--- src/rtl/shift_pkg.sv ---
// Shared constants and types for the shift-register sequencer.
package shift_pkg;

    localparam int unsigned DATA_W = 4;
    localparam int unsigned SEL_W  = 3;

    // Select codes understood by the universal shift register
    localparam logic [SEL_W-1:0] SEL_HOLD = 3'd0;
    localparam logic [SEL_W-1:0] SEL_LOAD = 3'd1;
    localparam logic [SEL_W-1:0] SEL_SHL  = 3'd2;
    localparam logic [SEL_W-1:0] SEL_SHR  = 3'd3;
    localparam logic [SEL_W-1:0] SEL_ROL  = 3'd4;
    localparam logic [SEL_W-1:0] SEL_ROR  = 3'd5;
    localparam logic [SEL_W-1:0] SEL_ASR  = 3'd6;
    localparam logic [SEL_W-1:0] SEL_CLR  = 3'd7;

    typedef enum logic [1:0] {
        IDLE    = 2'd0,
        LOAD    = 2'd1,
        SHIFT   = 2'd2,
        CAPTURE = 2'd3
    } state_e;

    // HOLD and LOAD as a command op mean "just load the data"; no shift phase
    function automatic logic is_load_only(input logic [SEL_W-1:0] op);
        return (op == SEL_HOLD) || (op == SEL_LOAD);
    endfunction

endpackage

--- src/rtl/shift_down_counter.sv ---
// Loadable down-counter tracking the remaining shift cycles of a command.
// Saturates at zero so a stray decrement can never wrap.
module shift_down_counter #(
    parameter int unsigned CNT_W = 4
) (
    input  logic             Clock,
    input  logic             Resetn,
    input  logic             load_i,
    input  logic [CNT_W-1:0] load_val_i,
    input  logic             dec_i,
    output logic [CNT_W-1:0] count_o,
    output logic             is_zero_o,
    output logic             is_one_o
);

    logic [CNT_W-1:0] cnt_q, cnt_d;

    // Next count: load has priority over decrement
    always_comb begin
        cnt_d = cnt_q;
        if (load_i) begin
            cnt_d = load_val_i;
        end else if (dec_i && (cnt_q != '0)) begin
            cnt_d = cnt_q - CNT_W'(1);
        end
    end

    // Count register
    always_ff @(posedge Clock or negedge Resetn) begin
        if (!Resetn) begin
            cnt_q <= '0;
        end else begin
            cnt_q <= cnt_d;
        end
    end

    // Flags decoded from the registered count
    always_comb begin
        count_o   = cnt_q;
        is_zero_o = (cnt_q == '0);
        is_one_o  = (cnt_q == CNT_W'(1));
    end

endmodule

--- src/rtl/shift_sequencer.sv ---
// Command sequencer for a 4-bit universal shift register.
// One accepted command produces: one LOAD cycle, `count` cycles of the requested
// op, then a CAPTURE cycle where done pulses and the register value is returned.
// S and L are registered, decoded from the next state so they line up with the
// registered state.
module shift_sequencer
    import shift_pkg::*;
#(
    parameter int unsigned CNT_W = 4
) (
    input  logic              Clock,
    input  logic              Resetn,
    input  logic              cmd_valid,
    output logic              cmd_ready,
    input  logic [2:0]        cmd_op,
    input  logic [CNT_W-1:0]  cmd_count,
    input  logic [0:DATA_W-1] cmd_data,
    input  logic              abort,
    output logic [2:0]        S,
    output logic [0:DATA_W-1] L,
    input  logic [0:DATA_W-1] Q,
    output logic              busy,
    output logic              done,
    output logic [0:DATA_W-1] result
);

    state_e             state_q, state_d;
    logic [2:0]         op_q, op_d;
    logic [2:0]         s_q, s_d;
    logic [0:DATA_W-1]  l_q, l_d;
    logic [0:DATA_W-1]  result_q, result_d;

    logic               cnt_load;
    logic [CNT_W-1:0]   cnt_load_val;
    logic               cnt_dec;
    logic [CNT_W-1:0]   cnt_value;
    logic               cnt_zero;
    logic               cnt_one;

    // Remaining-shift counter, loaded with the (possibly forced) count on accept
    shift_down_counter #(
        .CNT_W (CNT_W)
    ) u_remaining (
        .Clock      (Clock),
        .Resetn     (Resetn),
        .load_i     (cnt_load),
        .load_val_i (cnt_load_val),
        .dec_i      (cnt_dec),
        .count_o    (cnt_value),
        .is_zero_o  (cnt_zero),
        .is_one_o   (cnt_one)
    );

    // Next-state, command latching and counter control
    always_comb begin
        state_d      = state_q;
        op_d         = op_q;
        result_d     = result_q;
        cnt_load     = 1'b0;
        cnt_load_val = '0;
        cnt_dec      = 1'b0;

        unique case (state_q)
            IDLE: begin
                // abort is deliberately not looked at here
                if (cmd_valid) begin
                    op_d         = cmd_op;
                    cnt_load     = 1'b1;
                    cnt_load_val = is_load_only(cmd_op) ? '0 : cmd_count;
                    state_d      = LOAD;
                end
            end
            LOAD: begin
                if (abort) begin
                    cnt_load = 1'b1;
                    state_d  = IDLE;
                end else if (cnt_zero) begin
                    state_d = CAPTURE;
                end else begin
                    state_d = SHIFT;
                end
            end
            SHIFT: begin
                if (abort) begin
                    cnt_load = 1'b1;
                    state_d  = IDLE;
                end else begin
                    cnt_dec = 1'b1;
                    if (cnt_one) begin
                        state_d = CAPTURE;
                    end
                end
            end
            CAPTURE: begin
                result_d = Q;
                state_d  = IDLE;
            end
            default: begin
                state_d = IDLE;
            end
        endcase
    end

    // Register-side outputs for the coming cycle; LOAD is only entered on accept,
    // so cmd_data is the live command's data whenever it is selected
    always_comb begin
        s_d = SEL_HOLD;
        l_d = '0;
        case (state_d)
            LOAD: begin
                s_d = SEL_LOAD;
                l_d = cmd_data;
            end
            SHIFT: begin
                s_d = op_d;
            end
            default: begin
                s_d = SEL_HOLD;
            end
        endcase
    end

    // Sequencer state and registered outputs
    always_ff @(posedge Clock or negedge Resetn) begin
        if (!Resetn) begin
            state_q  <= IDLE;
            op_q     <= SEL_HOLD;
            s_q      <= SEL_HOLD;
            l_q      <= '0;
            result_q <= '0;
        end else begin
            state_q  <= state_d;
            op_q     <= op_d;
            s_q      <= s_d;
            l_q      <= l_d;
            result_q <= result_d;
        end
    end

    // Status outputs; during CAPTURE the result is forwarded straight from Q so
    // it is already valid while done is high
    always_comb begin
        S         = s_q;
        L         = l_q;
        cmd_ready = (state_q == IDLE);
        busy      = (state_q != IDLE);
        done      = (state_q == CAPTURE);
        result    = (state_q == CAPTURE) ? Q : result_q;
    end

endmodule

--- config.mk ---
export PLATFORM = asap7
export DESIGN_NAME = shift_sequencer
export DESIGN_NICKNAME = d
export VERILOG_FILES = /design/src/rtl/shift_pkg.sv /design/src/rtl/shift_down_counter.sv /design/src/rtl/shift_sequencer.sv
export SDC_FILE = /design/constraint.sdc
export NUM_CORES = 1
export LEC_CHECK = 0
export BUFFER_PORTS_ARGS = -buffer_cell BUFx2_ASAP7_75t_R
export CORE_MARGIN = 3
export CORE_UTILIZATION = 53
export CORNER = BC
export CTS_BUF_LIST = BUFx8_ASAP7_75t_R
export DETAILED_ROUTE_END_ITERATION = 10
export PLACE_DENSITY = 0.82
export SLEW_MARGIN = 10
export SYNTH_ARGS = -nofsm -noshare
export SYNTH_HDL_FRONTEND = slang
export SYNTH_SLANG_ARGS = --single-unit
export TNS_END_PERCENT = 50
--- constraint.sdc ---
# times in ps, capacitances in fF
create_clock -name Clock -period 215 [get_ports Clock]
set_input_delay 53.75 -clock Clock [delete_from_list [all_inputs] [get_ports Clock]]
set_output_delay 53.75 -clock Clock [all_outputs]
set_load 2 [all_outputs]
--- asap7_excerpts/config.mk ---
# From asap7/config.mk (excerpt)
# The design's config.mk overrides what is set with ?=.
export DONT_USE_CELLS          = *x1p*_ASAP7* *xp*_ASAP7*
export DONT_USE_CELLS          += SDF* ICG*
export IO_PLACER_H             ?= M4
export IO_PLACER_V             ?= M5
export MIN_ROUTING_LAYER       ?= M2
export MIN_CLK_ROUTING_LAYER   ?= M4
export MAX_ROUTING_LAYER       ?= M7
--- asap7_excerpts/tech.lef ---
# From asap7/lef/asap7_tech_1x_201209.lef (excerpt)
LAYER M2
  TYPE ROUTING ;
  DIRECTION HORIZONTAL ;
  WIDTH 0.018 ;
  PITCH 0.045 0.036 ;
END M2
LAYER M3
  TYPE ROUTING ;
  DIRECTION VERTICAL ;
  PITCH 0.036 ;
  WIDTH 0.018 ;
END M3
LAYER M4
  TYPE ROUTING ;
  DIRECTION HORIZONTAL ;
  PITCH 0.048 ;
  WIDTH 0.024 ;
END M4
LAYER M5
  TYPE ROUTING ;
  DIRECTION VERTICAL ;
  PITCH 0.048 ;
  WIDTH 0.024 ;
END M5
LAYER M6
  TYPE ROUTING ;
  DIRECTION HORIZONTAL ;
  PITCH 0.064 ;
  WIDTH 0.032 ;
END M6
LAYER M7
  TYPE ROUTING ;
  DIRECTION VERTICAL ;
  PITCH 0.064 ;
  WIDTH 0.032 ;
  TYPE ROUTING ;
  DIRECTION VERTICAL ;
END M7
# From asap7/lef/asap7sc7p5t_28_R_1x_220121a.lef (excerpt)
SITE asap7sc7p5t
  CLASS CORE ;
  SIZE 0.054 BY 0.270 ;
END asap7sc7p5t
--- asap7_excerpts/setRC.tcl ---
# From asap7/setRC.tcl (excerpt)
# Resistance in kohm and capacitance in fF, per um of wire. Final timing uses extracted values instead.
set_layer_rc -layer M2 -resistance 4.62311E-02 -capacitance 1.84542E-01
set_layer_rc -layer M3 -resistance 3.63251E-02 -capacitance 1.53955E-01
set_layer_rc -layer M4 -resistance 2.03083E-02 -capacitance 1.89434E-01
set_layer_rc -layer M5 -resistance 1.93005E-02 -capacitance 1.71593E-01
set_layer_rc -layer M6 -resistance 1.18619E-02 -capacitance 1.76146E-01
set_layer_rc -layer M7 -resistance 1.25311E-02 -capacitance 1.47030E-01
set_wire_rc -signal -resistance 3.23151E-02 -capacitance 1.73323E-01
set_wire_rc -clock -resistance 5.13971E-02 -capacitance 1.44549E-01
--- asap7_excerpts/cells.lib ---
/* Excerpt of the cell library that the flow read, with its values unchanged. Cells: for some kinds
   of gate, the type with the most total area after synthesis of the first run. Some cells of the
   worst setup path after synthesis of the first run are included. Delay tables are given for some
   arcs of that path, cut to the rows and columns near its slews and loads. Of an arc's conditions,
   only those that set its delay on the path are kept. The other tables are samples, cut to their
   first index points. All files have the units and conditions of the first. Everything else is left
   out. */
/* asap7/lib/NLDM/asap7sc7p5t_INVBUF_RVT_FF_nldm_220122.lib.gz */
library (asap7sc7p5t_INVBUF_RVT_FF_nldm_211120) {
  delay_model : table_lookup;
  capacitive_load_unit (1,ff);
  leakage_power_unit : "1pW";
  time_unit : "1ps";
  voltage_unit : "1V";
  nom_temperature : 0;
  nom_voltage : 0.77;
  operating_conditions (PVT_0P77V_0C) {
    process : 1;
    temperature : 0;
    voltage : 0.77;
  }
  lu_table_template (delay_template_7x7_x1) {
    variable_1 : input_net_transition;
    variable_2 : total_output_net_capacitance;
  }
  cell (BUFx2_ASAP7_75t_R) {
    area : 0.0729;
    pin (Y) {
      direction : output;
      function : "A";
      max_capacitance : 92.16;
      timing () {
        related_pin : "A";
        timing_sense : positive_unate;
        timing_type : combinational;
        cell_fall (delay_template_7x7_x1) {
          index_1 ("5, 10");
          index_2 ("5.76, 11.52");
          values ( \
            "19.421, 26.363", \
            "21.0313, 27.9712" \
          );
        }
      }
    }
    pin (A) {
      direction : input;
      capacitance : 0.577042;
    }
  }
  cell (INVx1_ASAP7_75t_R) {
    area : 0.04374;
    leakage_power () {
      value : 32.6162;
    }
    pin (Y) {
      direction : output;
      function : "!A";
      max_capacitance : 46.08;
    }
    pin (A) {
      direction : input;
      capacitance : 0.683716;
    }
  }
}
/* asap7/lib/NLDM/asap7sc7p5t_OA_RVT_FF_nldm_211120.lib.gz */
library (asap7sc7p5t_OA_RVT_FF_nldm_211120) {
  lu_table_template (delay_template_7x7_x1) {
    variable_1 : input_net_transition;
    variable_2 : total_output_net_capacitance;
  }
  cell (OA21x2_ASAP7_75t_R) {
    area : 0.10206;
    leakage_power () {
      value : 118.393;
    }
    pin (Y) {
      direction : output;
      function : "(A1 * B) + (A2 * B)";
      max_capacitance : 92.16;
      timing () {
        related_pin : "B";
        timing_sense : positive_unate;
        timing_type : combinational;
        when : "(A1 * !A2)";
        cell_rise (delay_template_7x7_x1) {
          index_1 ("10, 20");
          index_2 ("1.44, 2.88, 5.76");
          values ( \
            "17.1387, 19.688, 24.067", \
            "18.9316, 21.4773, 25.8598" \
          );
        }
      }
    }
    pin (A1) {
      direction : input;
      capacitance : 0.618357;
    }
    pin (A2) {
      direction : input;
      capacitance : 0.64849;
    }
    pin (B) {
      direction : input;
      capacitance : 0.636321;
    }
  }
}
/* asap7/lib/NLDM/asap7sc7p5t_SIMPLE_RVT_FF_nldm_211120.lib.gz */
library (asap7sc7p5t_SIMPLE_RVT_FF_nldm_250407) {
  lu_table_template (delay_template_7x7) {
    variable_1 : input_net_transition;
    variable_2 : total_output_net_capacitance;
  }
  cell (NAND2x1_ASAP7_75t_R) {
    area : 0.08748;
    pin (Y) {
      direction : output;
      function : "(!A) + (!B)";
      max_capacitance : 46.08;
      timing () {
        related_pin : "B";
        timing_sense : negative_unate;
        timing_type : combinational;
        cell_rise (delay_template_7x7) {
          index_1 ("20, 40, 80");
          index_2 ("0.72, 1.44");
          values ( \
            "10.0462, 12.84", \
            "13.3297, 16.99", \
            "18.2496, 23.0692" \
          );
        }
      }
    }
    pin (A) {
      direction : input;
      capacitance : 1.07898;
    }
    pin (B) {
      direction : input;
      capacitance : 1.08055;
    }
  }
  cell (OR2x2_ASAP7_75t_R) {
    area : 0.08748;
    pin (Y) {
      direction : output;
      function : "(A) + (B)";
      max_capacitance : 92.16;
      timing () {
        related_pin : "A";
        timing_sense : positive_unate;
        timing_type : combinational;
        cell_fall (delay_template_7x7) {
          index_1 ("20, 40");
          index_2 ("1.44, 2.88, 5.76");
          values ( \
            "20.041, 22.4971, 26.5933", \
            "23.4809, 26.0188, 30.2268" \
          );
        }
      }
    }
    pin (A) {
      direction : input;
      capacitance : 0.574119;
    }
    pin (B) {
      direction : input;
      capacitance : 0.572042;
    }
  }
}
/* asap7/lib/NLDM/asap7sc7p5t_SEQ_RVT_FF_nldm_220123.lib */
library (asap7sc7p5t_SEQ_RVT_FF_nldm_220123) {
  power_lut_template (passive_power_template_7x1) {
    variable_1 : input_transition_time;
  }
  cell (DFFASRHQNx1_ASAP7_75t_R) {
    area : 0.37908;
    leakage_power () {
      value : 190.671;
    }
    pin (QN) {
      direction : output;
      function : "IQN";
      max_capacitance : 46.08;
    }
    pin (CLK) {
      direction : input;
      capacitance : 0.503152;
      internal_power () {
        when : "(!D * !RESETN * !SETN * !QN)";
        rise_power (passive_power_template_7x1) {
          index_1 ("5, 10");
          values ( \
            "0.3345, 0.32966" \
          );
        }
      }
    }
    pin (D) {
      direction : input;
      capacitance : 0.623429;
    }
    pin (RESETN) {
      direction : input;
      capacitance : 0.802909;
    }
    pin (SETN) {
      direction : input;
      capacitance : 1.16446;
    }
    ff (IQN,IQNN) {
      clear : "!SETN";
      clocked_on : "CLK";
      next_state : "!D";
      preset : "!RESETN";
    }
  }
}
The excerpt's cells in the synthesized netlist of the first run
{ "synth_cell_usage": {"columns": ["cell_type", "n", "total_area_um2"], "rows": [
  ["DFFASRHQNx1", 20, 7.582],
  ["OA21x2", 8, 0.816],
  ["INVx1", 18, 0.787],
  ["NAND2x1", 8, 0.700],
  ["OR2x2", 2, 0.175],
  ["BUFx2", 1, 0.073],
  ["other types (17)", 37, 3.878],
  ["all cells", 94, 14.011]
]} }

Slew, load and delay along the worst setup path after synthesis of the first run
Ideal clock, no wire load.
{ "synth_launch": {"kind": "reg2out", "launch_clock_arrival_ps": 0.0} }
{ "synth_arcs": {"columns": ["cell_type", "arc", "edge_in_out", "input_slew_ps", "load_fF", "cell_delay_ps", "t_out_ps"], "rows": [
  ["DFFASRHQNx1", "CLK -> QN", "rise -> fall", 0.0, 4.63, 51.1, 51.1],
  ["OR2x2", "A -> Y", "fall -> fall", 35.1, 0.58, 21.1, 72.2],
  ["BUFx2", "A -> Y", "fall -> fall", 6.5, 7.60, 22.1, 94.3],
  ["NAND2x1", "B -> Y", "fall -> rise", 21.7, 0.64, 10.0, 104.3],
  ["OA21x2", "B -> Y", "rise -> rise", 11.4, 2.62, 19.5, 123.8]
]} }
{ "synth_path_end": {"arrival_ps": 123.8, "required_ps": 161.2, "setup_slack_ps": 37.5} }

==> results.rst, run 1 <==
.. list-table::
   :header-rows: 1

   * - Metric
     - Value
   * - Fraction of layout cells with a size suffix above 1
     - 39.9%
   * - Post-synthesis to final-layout area growth
     - 33.0%
   * - CP Max Fanout
     - 9
   * - Setup slack on the worst flop-to-flop path
     - 48 ps
   * - Static leakage power
     - approximately 8.4 nW
   * - Final Hold Vio Count
     - 0
   * - Final Slew Violations
     - 0
   * - Cell area after layout
     - about 19 um2
   * - End of the worst register-to-register path
     - u_remaining.count_o[1]
   * - Commonest cells in the synthesized netlist
     - DFFASRHQNx1_ASAP7_75t_R (20), INVx1_ASAP7_75t_R (18), NAND2x1_ASAP7_75t_R (8), OA21x2_ASAP7_75t_R (8), AND2x2_ASAP7_75t_R (7)
   * - Multi-input combinational cell area
     - around 5.2 um2
   * - Number of placement rows
     - 18
   * - Worst-case headroom to the max-slew limit
     - roughly four fifths
   * - Setup fix buffers added after clock tree synthesis
     - 0
   * - Hold Crit Class
     - input port to asynchronous set/reset pin
   * - Detailed Route WL
     - around 330 um
   * - Sequential cell area in the final layout
     - roughly 7.6 um2
   * - Detail Placement HPWL
     - around 280 um
   * - Start of the worst register-to-register path
     - state_q[0]
   * - Top-level I/O count
     - 33
   * - DRC violations left
     - 0
   * - Sum of negative setup slack
     - 0 ps
   * - Violation count after the first detailed-route iteration
     - 36
   * - Synth area leader
     - DFFASRHQNx1_ASAP7_75t_R
   * - Unrepaired setup endpoints after global routing
     - no
   * - Number of antenna-violating nets in the routed design
     - 0
   * - Global Route Usage Sum
     - around 3.3%
   * - Total cell area at the placement stage
     - 18.0 um2
   * - Clock-pin slew on the worst setup and hold paths
     - around 12 ps
   * - Max Clk Rate
     - 4780 MHz
   * - Post-synth ARST share
     - 100%
   * - Diodes inserted
     - 0
   * - Warnings from Yosys
     - 1
   * - Number of register bits inferred by synthesis
     - 20
   * - Fill cells
     - between 100 and 150
   * - Via count
     - 1048
   * - Number of maximum-capacitance constraint violations
     - 0
   * - Standard cell core area
     - 24.7 um2
   * - Via density per instance
     - about 5.7
   * - Maximum number of pins on one net before global-route repair
     - 21
   * - RD Place Congestion
     - ~0.51
   * - Setup-violating endpoint count in the final report
     - 0
   * - Worst endpoint data arrival time
     - between 150 and 200 ps
   * - Wire length of the first global-routing pass
     - around 500 um
   * - Worst-margin pin slew
     - between 60 and 70 ps
   * - Data required time at the worst endpoint
     - 161 ps
   * - Number of buffers inserted during clock tree synthesis
     - 3
   * - Setup clock skew after layout
     - 1.51 ps
   * - Most common cell in the netlist
     - DFFASRHQNx1_ASAP7_75t_R
   * - Yosys cell types
     - 23
   * - Top-area cell type share of the netlist area
     - between 50% and 60%
   * - Global-route congestion overflow total
     - 0
   * - Number of I/O port buffers
     - 32
   * - CTS Root Buffer Type
     - BUFx8_ASAP7_75t_R
   * - Maximum clock insertion buffer count
     - 2
   * - Type of element launching the critical path
     - register
   * - # hold bufs at CTS
     - 0
   * - Number of instances resized during post-cts repair
     - 0
   * - Top flip-flop cell by instance count after synthesis
     - DFFASRHQNx1_ASAP7_75t_R
   * - Outcome
     - complete, no violations
   * - Insertion delay to the later sink of the worst-skew pair
     - 34 ps
   * - Initial core utilization
     - a little under three fifths
   * - Clock tree sinks
     - 20
   * - Area of the die
     - between 100 and 150 um2
   * - Vertical extent of the die
     - approximately 11 um
   * - Vias in the first global route
     - 1000
   * - CTS H-tree lvls
     - 1
   * - Count of nets after finishing
     - around 170
   * - Gate count of the mapped netlist
     - 94
   * - Category of the worst setup path capture point
     - output port
   * - Cell area power density
     - around 40000 mW/mm2
   * - TritonRoute pass-1 iters
     - 2
   * - Per-instance average area after synthesis
     - roughly 0.15 um2
   * - Minimum period implied by the final worst setup slack
     - roughly 210 ps
   * - Cell area after synthesis
     - between 10 and 15 um2
   * - Overall die width
     - around 11 um
   * - Routed length per instance
     - around 1.8 um
   * - Length in cells of the worst reg-to-reg path
     - 5
   * - Cell types with the largest area share after synthesis
     - DFFASRHQNx1_ASAP7_75t_R (54%), OA21x2_ASAP7_75t_R (5.8%), INVx1_ASAP7_75t_R (5.6%)
   * - Peak VDD IR
     - 0.0163 V
   * - Ratio of final minimum period to clock period
     - a little over nine tenths
   * - TritonCTS clock tree
     - done
   * - Worst setup path category
     - register to output port
   * - Seq/Total Area, Yosys
     - 54.1%
-- cell usage in the layout, fill, tap and decap left out, drive strengths merged, types with 2 or more instances in the layout --
master,netlist,routed
AO32,3,3
AND3,3,3
DFFASRHQN,20,20
OR2,2,2
TIEHI,1,20
OR3,2,2
NAND2,8,8
BUF,3,37
AND4,5,5
AND2,7,7
OA21,8,8
OR4,3,3
INV,18,19
AOI211,2,2
AO21,4,4
-- how the worst max path moves through the flow --
stage,startpoint,endpoint,slack (ps),depth (start not counted)
6_report,state_q[1],result[2],6,4
5_1_grt,state_q[1],result[2],2,4
4_1_cts,state_q[1],result[2],6,4
3_5_place_dp,state_q[1],result[2],44,4
3_3_place_gp,state_q[0],result[1],48,4
2_1_floorplan,state_q[0],result[0],37,4
-- per-stage QoR --
| step | setup slack, ps | total power, mW | hold WS (ps) | cells | utilization [%] |
|---|---|---|---|---|---|
| after global placement | 47.7 | 0.614 | 45.2 | 180 | 73.1 |
| after floorplan | 37.5 | 0.539 | 36.8 | 113 | - |
| after CTS | 6.08 | 0.735 | 27.9 | 184 | 75.5 |
| after global routing | 1.97 | 0.759 | 25.8 | 184 | 75.5 |
| final | 5.79 | 0.731 | 26.4 | 184 | 75.5 |
| after detailed placement | 44.4 | 0.621 | 45.9 | 180 | 73.1 |
-- routing by layer --
layer	global-route usage (%)	wire length, um	part of all wire, %
M7	0	0	0
M6	0	0	0
M5	2.70	41	12
M4	2.23	42	13
M3	5.46	136	41
M2	6.00	111	33
-- logic make-up after synthesis --
group                     count (synthesis)  synth area share, %
AOI/OAI and AO/OA                        20                 15.9
and+or+nand+nor                          31                 20.3
xor gates and xnor gates                  1                 1.14
buffers and inverters                    21                 8.22
DFF                                      20                 54.1
other                                     1                0.312
-- power by group --
part           total [mW]  internal (mW)  switching, mW
combinational       0.364          0.181          0.183
clock               0.114         0.0657         0.0483
sequential          0.253          0.215         0.0385
total               0.731          0.461          0.270
-- critical path: stages (launching register included) --
cell	delay (ps)
DFFASRHQNx1_ASAP7_75t_R	43
OR2x2_ASAP7_75t_R	30
NAND2x1_ASAP7_75t_R	12
OA21x2_ASAP7_75t_R	18
BUFx2_ASAP7_75t_R	15
-- state kept, by name (all words and copies together) (netlist names) --
signal	count
L	4
result_q	4
u_remaining.count_o	4
S	3
op_q	3
state_q	2
-- final cells by class --
cell class	instances	share of cell area [%]
tie cells	20	4.69
inverters	18	4.23
well taps	36	5.63
clock buffers	3	2.82
repair buffers	34	13.5
multi-input cells	52	28.1
flip-flops and latches	20	40.7
clock inverters	1	0.391
Power figures use the tool's default switching activity.
==> run 2: changes to the inputs <==
--- a/config.mk
+++ b/config.mk
@@ -11,7 +11,9 @@
 export CORNER = BC
 export CTS_BUF_LIST = BUFx8_ASAP7_75t_R
 export DETAILED_ROUTE_END_ITERATION = 10
+export GPL_TIMING_DRIVEN = 0
 export PLACE_DENSITY = 0.82
+export REMOVE_ABC_BUFFERS = 1
 export SLEW_MARGIN = 10
 export SYNTH_ARGS = -nofsm -noshare
 export SYNTH_HDL_FRONTEND = slang
==> run 2 against run 1 <==
  * Sequential share of layout area is 0.19 points lower
  * Design area up 0.47%
  * Hold slack better by 0.66 ps
  * Largest cell class unchanged
  * Core utilization up 0.35 points
  * Clock skew shrank 0.16 ps
  * Clock power hardly changed
  * Critical path depth stayed put
  * Total power is 0.34% higher
  * Flip-flop and latch count did not move
==> results.rst, run 2 (same netlist as run 1, synthesis figures left out) <==
.. list-table::
   :header-rows: 1

   * - Metric
     - Value
   * - Cell area power density
     - 39200 mW/mm2
   * - Cell total after placement
     - between 150 and 200
   * - Clock-pin slew on the worst setup and hold paths
     - roughly 12 ps
   * - Setup ws final
     - between 7 and 8 ps
   * - Placement-stage worst setup slack
     - roughly 27 ps
   * - Category of the worst setup path capture point
     - output port
   * - Detail Placement HPWL
     - between 200 and 300 um
   * - Routed length per instance
     - around 1.8 um
   * - Cell area after layout
     - between 15 and 20 um2
   * - CP cell instances
     - OR2x6 -> NAND2x1 -> OA21x2 -> BUFx2
   * - Setup clock skew after layout
     - between 1 and 1.5 ps
   * - Worst endpoint data arrival time
     - 154 ps
   * - Overall die width
     - roughly 11 um
   * - Longest individual stage delay on the worst path
     - 48 ps
   * - Length of routed M3 wiring
     - roughly 140 um
   * - Maximum number of pins on one net before global-route repair
     - 21
   * - Sequential cell area in the final layout
     - ~7.6 um2
   * - TritonCTS clock tree
     - done
   * - Insertion delay to the later sink of the worst-skew pair
     - approximately 34 ps
   * - Worst slack on hold paths
     - approximately 27 ps
   * - Initial core utilization
     - between 50% and 60%
   * - Minimum period implied by the final worst setup slack
     - 207 ps
   * - Total cell area at the placement stage
     - about 18 um2
   * - Post-synthesis to final-layout area growth
     - 33.6%
   * - Final Hold Vio Count
     - 0
   * - Vias in the first global route
     - a little over 1000
   * - Violation count after the first detailed-route iteration
     - 44
   * - Setup-violating endpoint count in the final report
     - 0
   * - Worst setup path category
     - register to output port
   * - Share of total power consumed by net switching
     - a little under two fifths
   * - Fraction of power consumed by sequential logic
     - a little over a third
   * - Multi-input combinational cell area
     - between 5 and 6 um2
   * - # hold bufs at CTS
     - 0
   * - Count of buffer and inverter cells on the critical path
     - 1
   * - Diodes inserted
     - 0
   * - CP Max Fanout
     - 9
   * - Number of placement rows
     - 18
   * - Wire length of the first global-routing pass
     - between 400 and 500 um
   * - Fill cells
     - ~130
   * - Max Clk Rate
     - roughly 4800 MHz
   * - DRC violations left
     - 0
   * - Clock tree sinks
     - 20
   * - Unrepaired setup endpoints after global routing
     - no
   * - Standard cell core area
     - between 20 and 25 um2
   * - Top library cells by usage in the layout, fill and taps aside
     - BUFx2_ASAP7_75t_R (32), DFFASRHQNx1_ASAP7_75t_R (20), TIEHIx1_ASAP7_75t_R (20)
   * - Number of maximum-capacitance constraint violations
     - 0
   * - Maximum clock insertion buffer count
     - 2
   * - Via density per instance
     - 5.52
   * - Number of I/O port buffers
     - 32
   * - Count of nets after finishing
     - approximately 170
   * - Via count
     - roughly 1000
   * - CTS H-tree lvls
     - 1
   * - Relative contribution of combinational cells to total power
     - roughly half
   * - TritonRoute pass-1 iters
     - 2
   * - Worst-case headroom to the max-slew limit
     - about four fifths
   * - Number of antenna-violating nets in the routed design
     - 0
   * - Top-level I/O count
     - 33
   * - Sum of negative setup slack
     - 0 ps
   * - Internal power
     - 464 uW
   * - Peak VDD IR
     - 0.0181 V
   * - Final Slew Violations
     - 0
   * - M2 wire length
     - ~100 um
   * - Area of the die
     - roughly 120 um2
   * - Hold Crit Class
     - input port to asynchronous set/reset pin
   * - Final core utilization
     - approximately 76%
   * - Worst-margin pin slew
     - between 60 and 70 ps
   * - Type of element launching the critical path
     - register
   * - CTS Root Buffer Type
     - BUFx8_ASAP7_75t_R
   * - Clock Power Share
     - between 10% and 20%
   * - Leading cell type in the layout, fill and taps excluded
     - BUFx2_ASAP7_75t_R
   * - Ratio of final minimum period to clock period
     - a little over nine tenths
   * - RD Place Congestion
     - just over 0.5
   * - Global-route congestion overflow total
     - 0
   * - Layout Cells excl Fill
     - 184
   * - Detailed Route WL
     - 324 um
   * - Pwr Total
     - 734 uW
   * - Cell with the largest stage delay on the worst path
     - DFFASRHQNx1_ASAP7_75t_R
   * - Switching Power
     - 270 uW
   * - Number of buffers inserted during clock tree synthesis
     - 3
   * - Global Route Usage Sum
     - approximately 3.2%
   * - Data required time at the worst endpoint
     - about 160 ps
   * - Static leakage power
     - about 8.6 nW
   * - Wire length on M4
     - around 35 um
   * - Outcome
     - complete, no violations
   * - Fraction of layout cells with a size suffix above 1
     - 39.9%
   * - Vertical extent of the die
     - ~11 um
   * - Family with the most delay on the worst path
     - flip-flops
-- run 2: cell types whose count changed in the layout (fill, tap and decap cells not counted) --
cell / change
OR2x6_ASAP7_75t_R: +1
OR2x2_ASAP7_75t_R: -1
-- run 2: cell type report --
type,instances,area share [%]
clock buffers,3,2.80
clock inverters,1,0.389
inverters,18,4.21
multi-input cells,52,28.4
flip-flops and latches,20,40.5
well taps,36,5.61
tie cells,20,4.67
repair buffers,34,13.4
-- run 2: routing by layer --
metal  vias up  global-route usage (%)
M1         397                       -
M2         521                    5.61
M3          71                    5.97
M4          25                    1.81
M5           2                    2.41
M6           0                       0
M7           -                       0
-- run 2: power groups by stage --
| stage | Sequential [mW] | Combinational (mW) | Clock (mW) |
|---|---|---|---|
| 3_5_place_dp | 0.266 | 0.343 | 0 |
| 6_report | 0.257 | 0.364 | 0.112 |
| 5_1_grt | 0.261 | 0.383 | 0.117 |
| 2_1_floorplan | 0.260 | 0.259 | 0 |
| 3_3_place_gp | 0.264 | 0.338 | 0 |
| 4_1_cts | 0.255 | 0.365 | 0.113 |
-- run 2: timing repair --
action / in CTS / in global routing
setup buffers: 2 / 0
cloned: 0 / 0
gates resized for setup: 0 / 1
setup endpoints to repair: 4 / 4
-- run 2: path summary, 6_finish.rpt --
| path | startpoint | endpoint | slack (ps) | depth (start not counted) |
|---|---|---|---|---|
| setup / recovery | state_q[0] | result[2] | 8 | 4 |
| hold / removal | Resetn | result_q[1] | 27 | 1 |
| setup reg to reg | state_q[1] | u_remaining.count_o[1] | 45 | 5 |
| hold reg to reg | result_q[0] | result_q[0] | 46 | 2 |
| max in group asynchronous | Resetn | u_remaining.count_o[3] | 176 | 1 |
| min in group Clock | cmd_count[3] | u_remaining.count_o[3] | 31 | 2 |
==> run 3: changes to the inputs <==
--- a/config.mk
+++ b/config.mk
@@ -7,12 +7,12 @@
 export LEC_CHECK = 0
 export BUFFER_PORTS_ARGS = -buffer_cell BUFx2_ASAP7_75t_R
 export CORE_MARGIN = 3
-export CORE_UTILIZATION = 53
+export CORE_UTILIZATION = 51
 export CORNER = BC
-export CTS_BUF_LIST = BUFx8_ASAP7_75t_R
 export DETAILED_ROUTE_END_ITERATION = 10
 export GPL_TIMING_DRIVEN = 0
-export PLACE_DENSITY = 0.82
+export HOLD_SLACK_MARGIN = 5.0
+export PLACE_DENSITY = 0.79
 export REMOVE_ABC_BUFFERS = 1
 export SLEW_MARGIN = 10
 export SYNTH_ARGS = -nofsm -noshare
==> run 3 against run 2 <==
  * Clock skew grew 2.0 ps
  * Fmax shrank 0.54%
  * Sequential power shrank 2%
  * Critical endpoint is now result[1]
  * Final cell count is the same
  * Global-route usage shrank 0.20 points
  * Non-clock buffer count is the same
  * Register-to-register slack lost 2 ps
  * Largest cell class unchanged
==> results.rst, run 3 (same netlist as run 1, synthesis figures left out) <==
.. list-table::
   :header-rows: 1

   * - Metric
     - Value
   * - Via density per instance
     - between 5 and 6
   * - Peak VDD IR
     - between 0.01 and 0.015 V
   * - Clock-pin slew on the worst setup and hold paths
     - between 20 and 25 ps
   * - Ratio of final minimum period to clock period
     - 97.0%
   * - Standard cell core area
     - ~25 um2
   * - Diodes inserted
     - 0
   * - Area of the die
     - about 130 um2
   * - Family with the most delay on the worst path
     - flip-flops
   * - Setup-violating endpoint count in the final report
     - 0
   * - Number of stages on the worst setup path
     - 4
   * - Fill cells
     - approximately 140
   * - Worst-margin pin slew
     - ~67 ps
   * - Top library cells by usage in the layout, fill and taps aside
     - BUFx2_ASAP7_75t_R (35), DFFASRHQNx1_ASAP7_75t_R (20), TIEHIx1_ASAP7_75t_R (20)
   * - Cell area power density
     - between 30000 and 40000 mW/mm2
   * - Pwr Total
     - around 700 uW
   * - Number of maximum-capacitance constraint violations
     - 0
   * - Sum of negative setup slack
     - 0 ps
   * - Post-synthesis to final-layout area growth
     - 32.2%
   * - Final Hold Vio Count
     - 0
   * - Sequential cell area in the final layout
     - ~7.6 um2
   * - Final core utilization
     - about three quarters
   * - Cell with the largest stage delay on the worst path
     - DFFASRHQNx1_ASAP7_75t_R
   * - Number of I/O port buffers
     - 32
   * - Static leakage power
     - around 8.4 nW
   * - Worst setup path category
     - register to output port
   * - Detailed Route WL
     - 308 um
   * - Number of antenna-violating nets in the routed design
     - 0
   * - TritonCTS clock tree
     - done
   * - Outcome
     - complete, no violations
   * - # hold bufs at CTS
     - 0
   * - Setup clock skew after layout
     - 3.31 ps
   * - Length in cells of the worst reg-to-reg path
     - 5
   * - Crit path launch
     - state_q[0]
   * - Overall die width
     - between 10 and 15 um
   * - Count of nets after finishing
     - 168
   * - Category of the worst setup path capture point
     - output port
   * - CP cell instances
     - OR2x6 -> NAND2x1 -> OA21x2 -> BUFx2
   * - Routed length per instance
     - roughly 1.7 um
   * - Vertical extent of the die
     - between 10 and 15 um
   * - Number of buffers inserted during clock tree synthesis
     - 3
   * - CP Max Fanout
     - 9
   * - Global-route congestion overflow total
     - 0
   * - Global Route Usage Sum
     - ~3.0%
   * - Worst slack on hold paths
     - ~22 ps
   * - Type of element launching the critical path
     - register
   * - Setup ws final
     - 6.51 ps
   * - Top-level I/O count
     - 33
   * - End of the worst register-to-register path
     - u_remaining.count_o[1]
   * - Number of placement rows
     - 18
   * - Count of buffer and inverter cells on the critical path
     - 1
   * - Fraction of layout cells with a size suffix above 1
     - about two fifths
   * - Maximum clock insertion buffer count
     - 2
   * - Longest individual stage delay on the worst path
     - 49 ps
   * - Maximum number of pins on one net before global-route repair
     - 21
   * - Via count
     - approximately 1000
   * - Wire length of the first global-routing pass
     - approximately 480 um
   * - Clock tree sinks
     - 20
   * - Worst setup path endpoint
     - result[1]
   * - RD Place Congestion
     - about 0.48
   * - Start of the worst register-to-register path
     - state_q[0]
   * - Minimum period implied by the final worst setup slack
     - 208 ps
   * - Worst-case headroom to the max-slew limit
     - between 70 and 80%
   * - Detail Placement HPWL
     - ~260 um
   * - Initial core utilization
     - 55.6%
   * - Hold Crit Class
     - input port to asynchronous set/reset pin
   * - Max Clk Rate
     - between 4000 and 5000 MHz
   * - Worst endpoint data arrival time
     - approximately 150 ps
   * - Final Slew Violations
     - 0
   * - TritonRoute pass-1 iters
     - 2
   * - Placement-stage worst setup slack
     - 23.2 ps
   * - Setup slack on the worst flop-to-flop path
     - between 40 and 50 ps
   * - Unrepaired setup endpoints after global routing
     - no
   * - Violation count after the first detailed-route iteration
     - 15
   * - Data required time at the worst endpoint
     - 161 ps
   * - CTS H-tree lvls
     - 1
   * - Insertion delay to the later sink of the worst-skew pair
     - approximately 34 ps
   * - Leading cell type in the layout, fill and taps excluded
     - BUFx2_ASAP7_75t_R
   * - Vias in the first global route
     - about 950
   * - DRC violations left
     - 0
   * - Multi-input combinational cell area
     - about 5.3 um2
   * - CTS Root Buffer Type
     - BUFx2_ASAP7_75t_R
==> run 3: worst min-delay path by stage <==
stage	from	end	slack [ps]	cells after the start
3_3_place_gp	result_q[0]	result_q[0]	45	2
5_1_grt	Resetn	L[0]	23	1
4_1_cts	Resetn	L[0]	24	1
3_5_place_dp	result_q[3]	result_q[3]	46	2
2_1_floorplan	Resetn	L[0]	37	0
6_report	Resetn	L[0]	22	1
==> run 3: metal layers <==
layer	track usage (%)	wire (um)	part of all wire [%]	vias to the layer above
M1	-	-	-	397
M2	6.30	115	37	523
M3	4.95	122	40	75
M4	1.98	42	14	20
M5	1.67	27	8.8	0
M6	0	0	0	0
M7	0	0	0	-
==> run 3: what timing repair did <==
item	in CTS	in global routing
gates resized for setup	0	1
pin swaps	0	1
endpoints found under the setup margin	4	4
setup buffers	2	0
==> run 3: layout make-up <==
cell class / instances / share of cell area [%]
multi-input combinational: 52 / 28.7
tie: 20 / 4.72
inverter: 18 / 4.25
clock buffer: 4 / 2.13
tap: 36 / 5.67
timing repair buffer: 34 / 13.5
sequential: 20 / 40.9
==> run 3: power breakdown <==
group,internal (mW),switching (mW),leakage [nW]
clock,0.0398,0.0407,0.283
combinational,0.184,0.180,5.88
sequential,0.213,0.0392,2.26
total,0.437,0.260,8.41
==> run 3: worst reg2reg max path, stage delays in order (launching register included) <==
cell,delay (ps)
DFFASRHQNx1_ASAP7_75t_R,49
BUFx3_ASAP7_75t_R,20
AND3x2_ASAP7_75t_R,36
AOI21x1_ASAP7_75t_R,14
OA211x2_ASAP7_75t_R,29
AOI211x1_ASAP7_75t_R,10
==> run 3: through the flow <==
stage               cells  instance area, um2
floorplan             110                14.5
finish                184                18.5
detailed placement    178                17.9
CTS                   184                18.4
global placement      178                17.9
global route          184                18.5
